<file path="src/rtl/instr_encoder.sv">
// instr_encoder: packs RV32I R/I/L/S/B field bundles into words, queued with sequential byte addresses.
// Define ENC_BTYPE_EN to enable B-format encoding; otherwise class 4 is rejected as illegal.
module instr_encoder #(
  parameter int          DEPTH     = 4,
  parameter logic [31:0] BASE_ADDR = 32'h0000_0000
) (
  input  logic                         clk,
  input  logic                         rst_n,
  input  logic                         flush,
  input  logic                         in_valid,
  output logic                         in_ready,
  input  logic [2:0]                   in_class,
  input  logic [4:0]                   in_rd,
  input  logic [4:0]                   in_rs1,
  input  logic [4:0]                   in_rs2,
  input  logic [2:0]                   in_funct3,
  input  logic [6:0]                   in_funct7,
  input  logic [12:0]                  in_imm,
  output logic                         out_valid,
  input  logic                         out_ready,
  output logic [31:0]                  out_instr,
  output logic [31:0]                  out_addr,
  output logic                         illegal,
  output logic [$clog2(DEPTH+1)-1:0]   count
);
  localparam int AW = $clog2(DEPTH);
  localparam int CW = $clog2(DEPTH+1);
  logic [AW-1:0] wr_q, wr_d, rd_q, rd_d;
  logic [CW-1:0] cnt_q, cnt_d;
  logic [31:0]   pc_q, pc_d;
  logic          ill_q, ill_d;
  logic [31:0]   instr_q [DEPTH];
  logic [31:0]   instr_d [DEPTH];
  logic [31:0]   addr_q  [DEPTH];
  logic [31:0]   addr_d  [DEPTH];
  logic          legal, accept, push, pop;
  logic [31:0]   word;
  logic          unused_imm;
  assign unused_imm = ^{in_imm[12], in_imm[0]};
  assign word = in_class == 3'd0 ? {in_funct7, in_rs2, in_rs1, in_funct3, in_rd, 7'b0110011}
              : in_class == 3'd1 ? {in_imm[11:0], in_rs1, in_funct3, in_rd, 7'b0010011}
              : in_class == 3'd2 ? {in_imm[11:0], in_rs1, in_funct3, in_rd, 7'b0000011}
              : in_class == 3'd3 ? {in_imm[11:5], in_rs2, in_rs1, in_funct3, in_imm[4:0], 7'b0100011}
`ifdef ENC_BTYPE_EN
              : {in_imm[12], in_imm[10:5], in_rs2, in_rs1, in_funct3, in_imm[4:1], in_imm[11], 7'b1100011};
  assign legal = in_class < 3'd4 || (in_class == 3'd4 && in_funct3[2:1] == 2'b00);
`else
              : 32'h0;
  assign legal = in_class < 3'd4;
`endif
  assign in_ready  = cnt_q < CW'(DEPTH);
  assign out_valid = cnt_q != '0;
  assign accept    = in_valid & in_ready;
  assign push      = accept & legal;
  assign pop       = out_valid & out_ready;
  assign out_instr = instr_q[rd_q];
  assign out_addr  = addr_q[rd_q];
  assign illegal   = ill_q;
  assign count     = cnt_q;
  always_comb begin
    wr_d    = wr_q;
    rd_d    = rd_q;
    cnt_d   = cnt_q;
    pc_d    = pc_q;
    instr_d = instr_q;
    addr_d  = addr_q;
    ill_d   = accept & ~legal & ~flush;
    if (flush) begin
      wr_d  = '0;
      rd_d  = '0;
      cnt_d = '0;
      pc_d  = BASE_ADDR;
    end else begin
      if (push) begin
        instr_d[wr_q] = word;
        addr_d[wr_q]  = pc_q;
        wr_d          = wr_q + AW'(1);
        pc_d          = pc_q + 32'd4;
      end
      if (pop) rd_d = rd_q + AW'(1);
      cnt_d = cnt_q + CW'(push) - CW'(pop);
    end
  end
  always_ff @(posedge clk or negedge rst_n) begin
    if (!rst_n) begin
      wr_q    <= '0;
      rd_q    <= '0;
      cnt_q   <= '0;
      pc_q    <= BASE_ADDR;
      ill_q   <= 1'b0;
      instr_q <= '{default: '0};
      addr_q  <= '{default: '0};
    end else begin
      wr_q    <= wr_d;
      rd_q    <= rd_d;
      cnt_q   <= cnt_d;
      pc_q    <= pc_d;
      ill_q   <= ill_d;
      instr_q <= instr_d;
      addr_q  <= addr_d;
    end
  end
endmodule

</file>
<file path="config.mk">
export PLATFORM = asap7
export DESIGN_NAME = instr_encoder
export DESIGN_NICKNAME = d
export VERILOG_FILES = /design/src/rtl/instr_encoder.sv
export SDC_FILE = /design/constraint.sdc
export NUM_CORES = 1
export LEC_CHECK = 0
export ABC_AREA = 1
export BUFFER_PORTS_ARGS = -buffer_cell BUFx4_ASAP7_75t_R
export CORE_ASPECT_RATIO = 0.5
export CORE_MARGIN = 1
export CORE_UTILIZATION = 65
export CORNER = BC
export CTS_BUF_LIST = BUFx4_ASAP7_75t_R
export DETAILED_ROUTE_END_ITERATION = 10
export PLACE_DENSITY = 0.87
export SKIP_LAST_GASP = 1
export SYNTH_ARGS = -nofsm -noshare
export SYNTH_HDL_FRONTEND = slang
export SYNTH_SLANG_ARGS = --single-unit
</file>
<file path="constraint.sdc">
# times in ps, capacitances in fF
create_clock -name clk -period 492 [get_ports clk]
set_input_delay 49.2 -clock clk [delete_from_list [all_inputs] [get_ports clk]]
set_output_delay 49.2 -clock clk [all_outputs]
set_load 1 [all_outputs]
</file>
<file path="asap7_excerpts/config.mk">
# From asap7/config.mk (excerpt)
# A value set with ?= is a default, which the design's own settings replace.
export DONT_USE_CELLS          = *x1p*_ASAP7* *xp*_ASAP7*
export DONT_USE_CELLS          += SDF* ICG*
export IO_PLACER_H             ?= M4
export IO_PLACER_V             ?= M5
export MIN_ROUTING_LAYER       ?= M2
export MIN_CLK_ROUTING_LAYER   ?= M4
export MAX_ROUTING_LAYER       ?= M7
</file>
<file path="asap7_excerpts/tech.lef">
# From asap7/lef/asap7_tech_1x_201209.lef (excerpt)
LAYER M1
  TYPE ROUTING ;
  DIRECTION VERTICAL ;
  PITCH 0.036 ;
  WIDTH 0.018 ;
END M1
LAYER M2
  TYPE ROUTING ;
  DIRECTION HORIZONTAL ;
  WIDTH 0.018 ;
  PITCH 0.045 0.036 ;
END M2
LAYER M3
  TYPE ROUTING ;
  DIRECTION VERTICAL ;
  PITCH 0.036 ;
  WIDTH 0.018 ;
END M3
LAYER M4
  TYPE ROUTING ;
  DIRECTION HORIZONTAL ;
  PITCH 0.048 ;
  WIDTH 0.024 ;
END M4
LAYER M5
  TYPE ROUTING ;
  DIRECTION VERTICAL ;
  PITCH 0.048 ;
  WIDTH 0.024 ;
END M5
LAYER M6
  TYPE ROUTING ;
  DIRECTION HORIZONTAL ;
  PITCH 0.064 ;
  WIDTH 0.032 ;
END M6
LAYER M7
  TYPE ROUTING ;
  DIRECTION VERTICAL ;
  PITCH 0.064 ;
  WIDTH 0.032 ;
  TYPE ROUTING ;
  DIRECTION VERTICAL ;
END M7
# From asap7/lef/asap7sc7p5t_28_R_1x_220121a.lef (excerpt)
SITE asap7sc7p5t
  CLASS CORE ;
  SIZE 0.054 BY 0.270 ;
END asap7sc7p5t
</file>
<file path="asap7_excerpts/setRC.tcl">
# From asap7/setRC.tcl (excerpt)
# Resistance in kohm and capacitance in fF, per um of wire. Final timing uses extracted values instead.
set_layer_rc -layer M2 -resistance 4.62311E-02 -capacitance 1.84542E-01
set_layer_rc -layer M3 -resistance 3.63251E-02 -capacitance 1.53955E-01
set_layer_rc -layer M4 -resistance 2.03083E-02 -capacitance 1.89434E-01
set_layer_rc -layer M5 -resistance 1.93005E-02 -capacitance 1.71593E-01
set_layer_rc -layer M6 -resistance 1.18619E-02 -capacitance 1.76146E-01
set_layer_rc -layer M7 -resistance 1.25311E-02 -capacitance 1.47030E-01
set_wire_rc -signal -resistance 3.23151E-02 -capacitance 1.73323E-01
set_wire_rc -clock -resistance 5.13971E-02 -capacitance 1.44549E-01
</file>
<file path="asap7_excerpts/cells.lib">
/* An excerpt, not the whole library; the values are those that the flow read. Cells: for some kinds
   of gate, the type with the most instances after synthesis (run 1). It also covers part of the
   worst setup path after synthesis (run 1). Some of that path's arcs have their delay table, in
   full. The other tables are samples, cut to their first index points. All files have the units and
   conditions of the first. Other cells, attributes and tables are omitted. */
/* asap7/lib/NLDM/asap7sc7p5t_AO_RVT_FF_nldm_211120.lib.gz */
library (asap7sc7p5t_AO_RVT_FF_nldm_211120) {
  delay_model : table_lookup;
  capacitive_load_unit (1,ff);
  leakage_power_unit : "1pW";
  time_unit : "1ps";
  voltage_unit : "1V";
  nom_temperature : 0;
  nom_voltage : 0.77;
  operating_conditions (PVT_0P77V_0C) {
    process : 1;
    temperature : 0;
    voltage : 0.77;
  }
  lu_table_template (delay_template_7x7_x1) {
    variable_1 : input_net_transition;
    variable_2 : total_output_net_capacitance;
  }
  cell (AO21x1_ASAP7_75t_R) {
    area : 0.08748;
    leakage_power () {
      value : 82.0151;
    }
    pin (Y) {
      direction : output;
      function : "(A1 * A2) + (B)";
      max_capacitance : 46.08;
      timing () {
        related_pin : "A1";
        timing_sense : positive_unate;
        timing_type : combinational;
        cell_fall (delay_template_7x7_x1) {
          index_1 ("5, 10, 20, 40, 80, 160, 320");
          index_2 ("0.72, 1.44, 2.88, 5.76, 11.52, 23.04, 46.08");
          values ( \
            "14.2571, 16.4411, 20.2241, 27.1479, 40.5492, 67.1766, 120.356", \
            "15.7496, 17.9323, 21.7202, 28.649, 42.0583, 68.6894, 121.87", \
            "18.6259, 20.8265, 24.6215, 31.5558, 44.9752, 71.6158, 124.8", \
            "22.8343, 25.0844, 28.9883, 36.0342, 49.4996, 76.1285, 129.303", \
            "28.8652, 31.261, 35.103, 42.2648, 55.7363, 82.5066, 135.692", \
            "37.7409, 40.306, 44.4185, 51.5643, 65.0574, 91.8543, 145.171", \
            "51.3679, 54.197, 58.655, 65.942, 79.5256, 106.239, 159.547" \
          );
        }
      }
    }
    pin (A1) {
      direction : input;
      capacitance : 0.620008;
    }
    pin (A2) {
      direction : input;
      capacitance : 0.634173;
    }
    pin (B) {
      direction : input;
      capacitance : 0.634463;
    }
  }
}
/* asap7/lib/NLDM/asap7sc7p5t_INVBUF_RVT_FF_nldm_220122.lib.gz */
library (asap7sc7p5t_INVBUF_RVT_FF_nldm_211120) {
  lu_table_template (delay_template_7x7_x1) {
    variable_1 : input_net_transition;
    variable_2 : total_output_net_capacitance;
  }
  cell (BUFx2_ASAP7_75t_R) {
    area : 0.0729;
    pin (Y) {
      direction : output;
      function : "A";
      max_capacitance : 92.16;
      timing () {
        related_pin : "A";
        timing_sense : positive_unate;
        timing_type : combinational;
        cell_fall (delay_template_7x7_x1) {
          index_1 ("5, 10, 20, 40, 80, 160, 320");
          index_2 ("1.44, 2.88, 5.76, 11.52, 23.04, 46.08, 92.16");
          values ( \
            "13.3951, 15.6055, 19.421, 26.363, 39.8217, 66.6058, 120.096", \
            "15.033, 17.2451, 21.0313, 27.9712, 41.4448, 68.2199, 121.71", \
            "18.1586, 20.3794, 24.1683, 31.066, 44.5322, 71.325, 124.821", \
            "22.9131, 25.2633, 29.1814, 36.1697, 49.6531, 76.4239, 129.922", \
            "29.5341, 32.0679, 36.0939, 43.2757, 56.7233, 83.4518, 136.725", \
            "38.7051, 41.5085, 45.8997, 53.2235, 66.7106, 93.3994, 146.873", \
            "51.8613, 55.0698, 59.9474, 67.7138, 81.4166, 108.192, 161.789" \
          );
        }
      }
    }
    pin (A) {
      direction : input;
      capacitance : 0.577042;
    }
  }
  cell (INVx1_ASAP7_75t_R) {
    area : 0.04374;
    pin (Y) {
      direction : output;
      function : "!A";
      max_capacitance : 46.08;
      timing () {
        related_pin : "A";
        timing_sense : negative_unate;
        timing_type : combinational;
        cell_fall (delay_template_7x7_x1) {
          index_1 ("5, 10, 20, 40, 80, 160, 320");
          index_2 ("0.72, 1.44, 2.88, 5.76, 11.52, 23.04, 46.08");
          values ( \
            "4.69356, 6.37879, 9.72935, 16.3992, 29.7051, 56.2699, 109.458", \
            "5.91043, 7.93671, 11.3697, 17.9746, 31.2557, 57.8164, 110.967", \
            "7.4414, 10.1602, 14.3589, 21.2492, 34.4354, 61.0358, 114.182", \
            "9.35102, 13.0167, 18.6943, 27.2499, 40.9069, 67.4718, 120.526", \
            "11.6061, 16.525, 24.021, 35.6269, 53.035, 80.1167, 133.667", \
            "14.0438, 20.6049, 30.6629, 45.8437, 69.4384, 104.651, 159.314", \
            "15.9662, 24.7547, 38.2493, 58.9832, 90.5531, 137.12, 207.424" \
          );
        }
      }
    }
    pin (A) {
      direction : input;
      capacitance : 0.683716;
    }
  }
}
/* asap7/lib/NLDM/asap7sc7p5t_SIMPLE_RVT_FF_nldm_211120.lib.gz */
library (asap7sc7p5t_SIMPLE_RVT_FF_nldm_250407) {
  cell (NAND2x1_ASAP7_75t_R) {
    area : 0.08748;
    cell_leakage_power : 73.0228;
    leakage_power () {
      value : 73.0228;
    }
    pin (Y) {
      direction : output;
      function : "(!A) + (!B)";
      max_capacitance : 46.08;
    }
    pin (A) {
      direction : input;
      capacitance : 1.07898;
    }
    pin (B) {
      direction : input;
      capacitance : 1.08055;
    }
  }
  cell (NOR2x1_ASAP7_75t_R) {
    area : 0.08748;
    cell_leakage_power : 45.8729;
    leakage_power () {
      value : 45.8729;
    }
    pin (Y) {
      direction : output;
      function : "(!A * !B)";
      max_capacitance : 46.08;
    }
    pin (A) {
      direction : input;
      capacitance : 1.08944;
    }
    pin (B) {
      direction : input;
      capacitance : 1.10419;
    }
  }
}
/* asap7/lib/NLDM/asap7sc7p5t_SEQ_RVT_FF_nldm_220123.lib */
library (asap7sc7p5t_SEQ_RVT_FF_nldm_220123) {
  power_lut_template (passive_power_template_7x1) {
    variable_1 : input_transition_time;
  }
  cell (DFFASRHQNx1_ASAP7_75t_R) {
    area : 0.37908;
    leakage_power () {
      value : 190.671;
    }
    pin (QN) {
      direction : output;
      function : "IQN";
      max_capacitance : 46.08;
    }
    pin (CLK) {
      direction : input;
      capacitance : 0.503152;
      internal_power () {
        when : "(!D * !RESETN * !SETN * !QN)";
        rise_power (passive_power_template_7x1) {
          index_1 ("5, 10");
          values ( \
            "0.3345, 0.32966" \
          );
        }
      }
    }
    pin (D) {
      direction : input;
      capacitance : 0.623429;
    }
    pin (RESETN) {
      direction : input;
      capacitance : 0.802909;
    }
    pin (SETN) {
      direction : input;
      capacitance : 1.16446;
    }
    ff (IQN,IQNN) {
      clear : "!SETN";
      clocked_on : "CLK";
      next_state : "!D";
      preset : "!RESETN";
    }
  }
}
</file>
Use of the excerpt's cells after synthesis (run 1)
Instances and area: AO21x1 (number 336, area of all instances 29.393 sq um); DFFASRHQNx1 (number 270, area of all instances 102.352 sq um); NAND2x1 (number 172, area of all instances 15.047 sq um); NOR2x1 (number 147, area of all instances 12.860 sq um); INVx1 (number 102, area of all instances 4.461 sq um); BUFx2 (number 65, area of all instances 4.738 sq um); other types (32) (number 375, area of all instances 41.451 sq um); all cells (number 1467, area of all instances 210.302 sq um).

Worst setup path after synthesis (run 1), arc by arc
OpenSTA, ideal clock, no wires.

Kind: register to output. Clock arrival at the launching flip-flop: 0.0 ps.

Arcs: DFFASRHQNx1 (arc CLK->QN, edge in and out rise->rise, input transition 0.0 ps, load capacitance 0.58 fF, cell delay 34.7 ps); BUFx2 (arc A->Y, edge in and out rise->rise, input transition 12.5 ps, load capacitance 5.88 fF, cell delay 21.6 ps); INVx1 (arc A->Y, edge in and out rise->fall, input transition 20.4 ps, load capacitance 5.77 fF, cell delay 21.4 ps); BUFx2 (arc A->Y, edge in and out fall->fall, input transition 31.2 ps, load capacitance 6.05 fF, cell delay 27.3 ps); AO21x1 (arc A1->Y, edge in and out fall->fall, input transition 18.5 ps, load capacitance 0.63 fF, cell delay 17.9 ps); AO21x1 (arc B->Y, edge in and out fall->fall, input transition 7.0 ps, load capacitance 1.08 fF, cell delay 16.5 ps); NAND2x1 (arc B->Y, edge in and out fall->rise, input transition 9.1 ps, load capacitance 1.58 fF, cell delay 10.0 ps); BUFx2 (arc A->Y, edge in and out rise->rise, input transition 14.9 ps, load capacitance 1.00 fF, cell delay 15.0 ps).

Arrival: 164.5 ps. Required time: 442.8 ps. Setup slack: 278.3 ps.

==> flow_metrics.tcl, run 1 <==
set metrics [dict create \
    status "complete, no violations" \
    ys_seq_elements 270 \
    final.setup.tns_ps 0 \
    worstPathArrival_ps 425 \
    io_buffers 109 \
    synth_ff_type "DFFASRHQNx1" \
    wl_per_cell_um 2.12 \
    ios 116 \
    pre_cts_ws_ps 127 \
    async_flop_share_pct 100 \
    r2r_cells 7 \
    cts_resized 0 \
    fillers 1556 \
    grt_max_degree 118 \
    max_freq_ghz 2.70 \
    cp_top_family "simple AND/OR/NAND/NOR gates" \
    tightest_slew_ps 234 \
    cap_violations 0 \
    vias 14400 \
    synth_area_um2 210 \
    fin_crit_sh_pct 75.4 \
    crit_path_start_kind "flop" \
    grtUsagem4_pct 3.44 \
    first_pass_iters 4 \
    crit_cells 7 \
    route.detailed.drc 0 \
    num_rows 46 \
    clk_latency_ps 72 \
    grt.busiest_layer "M2" \
    postPlaceCellArea_um2 229 \
    ys_types 38 \
    grt_pass1_wl_um 6800 \
    whs_path_depth 2 \
    start_util_pct 66.7 \
    path_common_cell "NAND2x2" \
    dp_hpwl_um 2610 \
    synth.yosys.seq_area_share_pct 48.7 \
    core_um2 315 \
    multiInputGateArea_um2 93.5 \
    maxSlewViolCount 0 \
    min-delay-path-class "in -> reg" \
    fp.dieH_um 14.7 \
    die-area_um2 404 \
    clkTransAtPathRegs_ps 14 \
    finalWorstSetupSlack_ps 121 \
    stdcell_area_um2 236 \
    end_kind "flop" \
    yosysWarnings 1 \
    critical_path_class "reg -> reg" \
    drt_iter0_markers 381 \
    grt_overflow 0 \
    setup_viol 0 \
    clockBufferDepth 3 \
    diodes 0 \
    syn_inst 1467 \
    static-leakage-power_uw 0.118 \
    cts_tree "built" \
    relSlewSlack_pct 27.0 \
    avgSynthCellArea_um2 0.143 \
    period_minus_slack_ps 371 \
    peakVddDrop_mv 4.09 \
    dp_cells 1877 \
    track_usage_pct 12.6 \
    hold_violations 0 \
    final-seq-area_um2 102 \
    die_w_um 27.4 \
    critical_path_required_ps 546 \
    max_stage_delay_ps 65 \
    grt_pass1_vias 13700 \
    syn2layout_area_growth_pct 12.4 \
    p_per_area_mw_per_mm2 11700 \
    cts_root_buf "BUFx4" \
    stdcell_count 1957 \
    drt-vias-per-instance 7.37 \
    grt_util_m3_pct 26.4 \
    post-cts-setup-buffer-count 0 \
    slowest_stage "NAND2x2" \
    path_buf_inv 1 \
    use_m2_pct 29.9 \
    postRouteAntennaNets 0 \
    final_nets 1865 \
    crit_fanout 46 \
    skew_ps 5.19 \
    worstPathCellList "NAND2x2, NOR2x2, AND2x4, NAND2x2, INVx3, OA21x2, AOI21x1" \
    gp_congestion 0.572 \
    htree_levels 2 \
    drive_gt1_share_pct 21.7 \
    totalWireLength_um 4150 \
    grt_setup_unrepaired "false" \
    clock-sinks 270 \
    numCtsBuffers 42 \
    postLayoutCoreUtil_pct 75.0 \
]
## cell usage after synthesis (3+ instances only)
| master | n | area (µm²) |
|---|---|---|
| INVx3 | 3 | 0.219 |
| NAND3x1 | 6 | 0.962 |
| AOI22x1 | 5 | 0.729 |
| NOR3x1 | 11 | 1.76 |
| AOI21x1 | 57 | 6.65 |
| OA22x2 | 5 | 0.729 |
| BUFx12f | 7 | 1.84 |
| BUFx3 | 17 | 1.49 |
| NOR2x2 | 3 | 0.437 |
| OAI21x1 | 28 | 3.27 |
| INVx1 | 102 | 4.46 |
| NAND2x2 | 5 | 0.729 |
| NAND2x1 | 172 | 15.0 |
| OA21x2 | 75 | 7.65 |
| AO21x1 | 336 | 29.4 |
| BUFx6f | 8 | 1.17 |
| BUFx2 | 65 | 4.74 |
| INVx2 | 3 | 0.175 |
| DFFASRHQNx1 | 270 | 102 |
| AO21x2 | 30 | 3.06 |
| AND2x2 | 65 | 5.69 |
| NOR2x1 | 147 | 12.9 |
| AND3x1 | 26 | 2.27 |
## cells by family (layout without fill, tap and decap cells)
group / count (synthesis) / count (layout) / synth area share, %
AND/OR/NAND/NOR: 444 / 444 / 19.5
AO/OA/AOI/OAI: 541 / 541 / 24.8
buffers and inverters: 207 / 308 / 6.81
adder cells (fa/ha/maj): 1 / 1 / 0.0971
other: 2 / 275 / 0.0416
flip-flops: 270 / 270 / 48.7
XOR/XNOR: 2 / 2 / 0.153
## state kept, by name, indices dropped and copies added, names as in the netlist
name / cells
addr_q: 120
instr_q: 112
pc_q: 30
count: 3
rd_q: 2
wr_q: 2
illegal: 1
## cells in the final DEF, fill, tap and decap left out, drive strengths merged
| cell | instances |
|---|---|
| AO21 | 366 |
| AND3 | 28 |
| XOR2 | 2 |
| OA211 | 2 |
| OA22 | 5 |
| DFFASRHQN | 270 |
| AOI21 | 57 |
| TIEHI | 270 |
| OR3 | 1 |
| AOI22 | 5 |
| OAI21 | 28 |
| AO22 | 1 |
| BUF | 197 |
| NAND3 | 6 |
| AO32 | 2 |
| AND2 | 67 |
| NAND2 | 177 |
| OR2 | 1 |
| NOR2 | 150 |
| FA | 1 |
| TIELO | 5 |
| OR4 | 2 |
| INV | 111 |
| AND4 | 1 |
| NOR3 | 11 |
| OA21 | 75 |
## where the power goes
group,internal [µW],leakage (µW),switching (µW),total (µW)
clock network,308,0.00497,281,589
logic,608,0.0813,477,1090
registers,963,0.0314,129,1090
total,1880,0.118,888,2770
## final cells by class
type / count / share of cell area (%)
tie: 275 / 5.09
inverter: 108 / 2.07
clock buffer: 64 / 2.76
sequential: 270 / 43.3
timing repair buffer: 133 / 5.69
multi-input combinational: 988 / 39.6
clock inverter: 3 / 0.0740
tap: 116 / 1.43
## final timing paths
path | from | end | slack, ps
min | flush | pc_q[29]$_DFFE_PN0P_ | 4
max in group asynchronous | rst_n | addr_q[17]$_DFFE_PN0P_ | 354
max reg2reg | count[2]$_DFF_PN0_ | instr_q[4]$_DFFE_PN0P_ | 121
min in group asynchronous | rst_n | instr_q[59]$_DFFE_PN0P_ | 8
min reg2reg | instr_q[33]$_DFFE_PN0P_ | instr_q[33]$_DFFE_PN0P_ | 37
max | count[2]$_DFF_PN0_ | instr_q[4]$_DFFE_PN0P_ | 121
## through the flow
step                      hold slack (ps)  power (µW)
final                                3.88        2770
after global routing                0.497        2850
after CTS                           0.899        2770
after detailed placement             36.6        2180
after global placement               36.4        2170
after floorplan                      32.3        1890
## metal layers
metal	vias up	routed length [µm]
M6	0	0
M5	0	95
M4	130	652
M2	7722	1310
M3	1319	2090
M1	5248	-
M7	-	0
## repair_timing
item | CTS | global route
endpoints found under the setup margin | 0 | 0
hold buffers | 13 | 0
endpoints found under the hold margin | 70 | 0
Power figures use the tool's default switching activity.
==> run 2: changes to the inputs <==
--- a/config.mk
+++ b/config.mk
@@ -9,11 +9,11 @@
 export BUFFER_PORTS_ARGS = -buffer_cell BUFx4_ASAP7_75t_R
 export CORE_ASPECT_RATIO = 0.5
 export CORE_MARGIN = 1
-export CORE_UTILIZATION = 65
+export CORE_UTILIZATION = 62
 export CORNER = BC
 export CTS_BUF_LIST = BUFx4_ASAP7_75t_R
 export DETAILED_ROUTE_END_ITERATION = 10
-export PLACE_DENSITY = 0.87
+export PLACE_DENSITY = 0.83
 export SKIP_LAST_GASP = 1
 export SYNTH_ARGS = -nofsm -noshare
 export SYNTH_HDL_FRONTEND = slang
==> constraint.sdc (replaced) <==
# times in ps, capacitances in fF
create_clock -name clk -period 350 [get_ports clk]
set_input_delay 35 -clock clk [delete_from_list [all_inputs] [get_ports clk]]
set_output_delay 35 -clock clk [all_outputs]
set_load 1 [all_outputs]
==> run 2 against run 1 <==
Power is 42% higher. Sequential cell count stayed put. Worst setup slack worse by 89 ps. Via count is 3.3% higher. Clock skew hardly changed. Worst hold slack worse by 0.12 ps. Global-route usage is 0.30 points lower. Sequential share of layout area is 0.98 points lower. Non-clock buffer count is 63 higher.
==> flow_metrics.tcl, run 2 (synthesis gave the netlist of run 1 again) <==
set metrics [dict create \
    grt_pass1_wl_um 6980 \
    peakVddDrop_mv 7.30 \
    critical_path_required_ps 315 \
    drt_iter0_markers 337 \
    p_per_area_mw_per_mm2 16300 \
    grt_pass1_vias 14000 \
    top_regs "addr_q (120), instr_q (112), pc_q (30)" \
    cts_resized 0 \
    period_minus_slack_ps 318 \
    post-cts-setup-buffer-count 0 \
    core_um2 330 \
    cap_violations 0 \
    cts_root_buf "BUFx4" \
    totalWireLength_um 4310 \
    fin_crit_sh_pct 90.7 \
    track_usage_pct 12.3 \
    clkPwrFrac_pct 21.8 \
    maxSlewViolCount 0 \
    min-delay-path-class "in -> reg" \
    vias 14900 \
    cts_tree "built" \
    relSlewSlack_pct 35.4 \
    first_pass_iters 6 \
    final.setup.tns_ps 0 \
    path_common_cell "AO21x1" \
    seq_power_share_pct 39.0 \
    max_freq_ghz 3.15 \
    htree_levels 2 \
    critical_path_class "reg -> out" \
    cts_hold_buffers 66 \
    layout_commonest_cell "AO21x1" \
    internal_power_uw 2670 \
    clk_latency_ps 72 \
    dp_hpwl_um 2660 \
    clockBufferDepth 3 \
    status "complete, no violations" \
    diodes 0 \
    io_buffers 109 \
    final_nets 1928 \
    clkTransAtPathRegs_ps 14 \
    hold_slack_ps 3.77 \
    regMostFlops "addr_q" \
    gp_congestion 0.559 \
    hold_violations 0 \
    ios 116 \
    crit_path_start_kind "flop" \
    end_kind "output port" \
    slowest_stage "DFFASRHQNx1" \
    grt_setup_unrepaired "false" \
    clock-sinks 270 \
    die-area_um2 421 \
    die_w_um 28.0 \
    num_rows 47 \
    grt_max_degree 118 \
    setup_viol 0 \
    drive_gt1_share_pct 24.3 \
    wl_per_cell_um 2.13 \
    drt-vias-per-instance 7.36 \
    final_cell_mix "AO21x1, DFFASRHQNx1, TIEHIx1" \
    p_sw_share_pct 32.0 \
    static-leakage-power_uw 0.122 \
    skew_ps 5.14 \
    numCtsBuffers 42 \
    net-switching-power_uw 1260 \
    start_util_pct 63.8 \
    p_comb_share_pct 39.2 \
    fp.dieH_um 15.0 \
    postRouteAntennaNets 0 \
    max_stage_delay_ps 49 \
    route.detailed.drc 0 \
    syn2layout_area_growth_pct 15.0 \
    grt_overflow 0 \
    worstPathCellList "INVx2, BUFx6f, AO21x1, AO21x1, NAND2x1, BUFx4" \
    worstPathArrival_ps 283 \
    largest_register_ffs 120 \
    crit_fanout 46 \
    tightest_slew_ps 207 \
]
-- run 2: worst paths after layout --
| kind | from | to | slack, ps | cells after the start |
|---|---|---|---|---|
| max in group asynchronous | rst_n | addr_q[5]$_DFFE_PN0P_ | 251 | 5 |
| min in group asynchronous | rst_n | instr_q[97]$_DFFE_PN0P_ | 14 | 5 |
| min reg2reg | instr_q[1]$_DFFE_PN0P_ | instr_q[1]$_DFFE_PN0P_ | 38 | 1 |
| max | rd_q[0]$_DFFE_PN0P_ | out_instr[26] | 32 | 6 |
| max reg2reg | count[2]$_DFF_PN0_ | instr_q[4]$_DFFE_PN0P_ | 49 | 8 |
| min | in_rs1[3] | instr_q[18]$_DFFE_PN0P_ | 4 | 4 |
-- run 2: metal layers --
layer | up-vias | track usage (%) | routed length [µm]
M7 | - | 0 | 0
M6 | 0 | 0 | 0
M5 | 2 | 2.04 | 99
M4 | 144 | 3.46 | 659
M3 | 1304 | 25.4 | 2170
M2 | 8075 | 29.5 | 1380
M1 | 5376 | - | -
-- run 2: worst max-delay path, delay by kind of cell (launching register included) --
| kind | cells | cell delay [ps] |
|---|---|---|
| AOI/OAI and AO/OA | 2 | 45 |
| DFF | 1 | 49 |
| and+or+nand+nor | 1 | 9 |
| buffers and inverters | 3 | 89 |
-- run 2: power groups by stage --
stage,logic (µW),registers [µW],clock network (µW)
global route,1610,1550,897
floorplan,1130,1530,0
CTS,1540,1530,855
finish,1540,1530,856
global placement,1500,1550,0
detailed placement,1520,1550,0
-- run 2: cell type report --
type                       instances  area (µm²)
clock inverter                     2       0.117
inverter                         108        4.87
sequential                       270         102
multi-input combinational        988        93.5
tap                              118        3.44
tie                              275        12.0
timing repair buffer             196        18.7
clock buffer                      67        6.84
fill                            1623        87.8
-- run 2: per-stage QoR --
step	power, µW	instances	worst slack, ps	util (%)	area [µm²]
detailed placement	3070	1885	65.9	69.7	230
finish	3930	2024	32.4	73.4	242
global placement	3050	1885	67.7	69.7	230
global route	4050	2024	22.4	73.4	242
floorplan	2660	1740	139	-	222
CTS	3930	2020	37.1	73.3	242
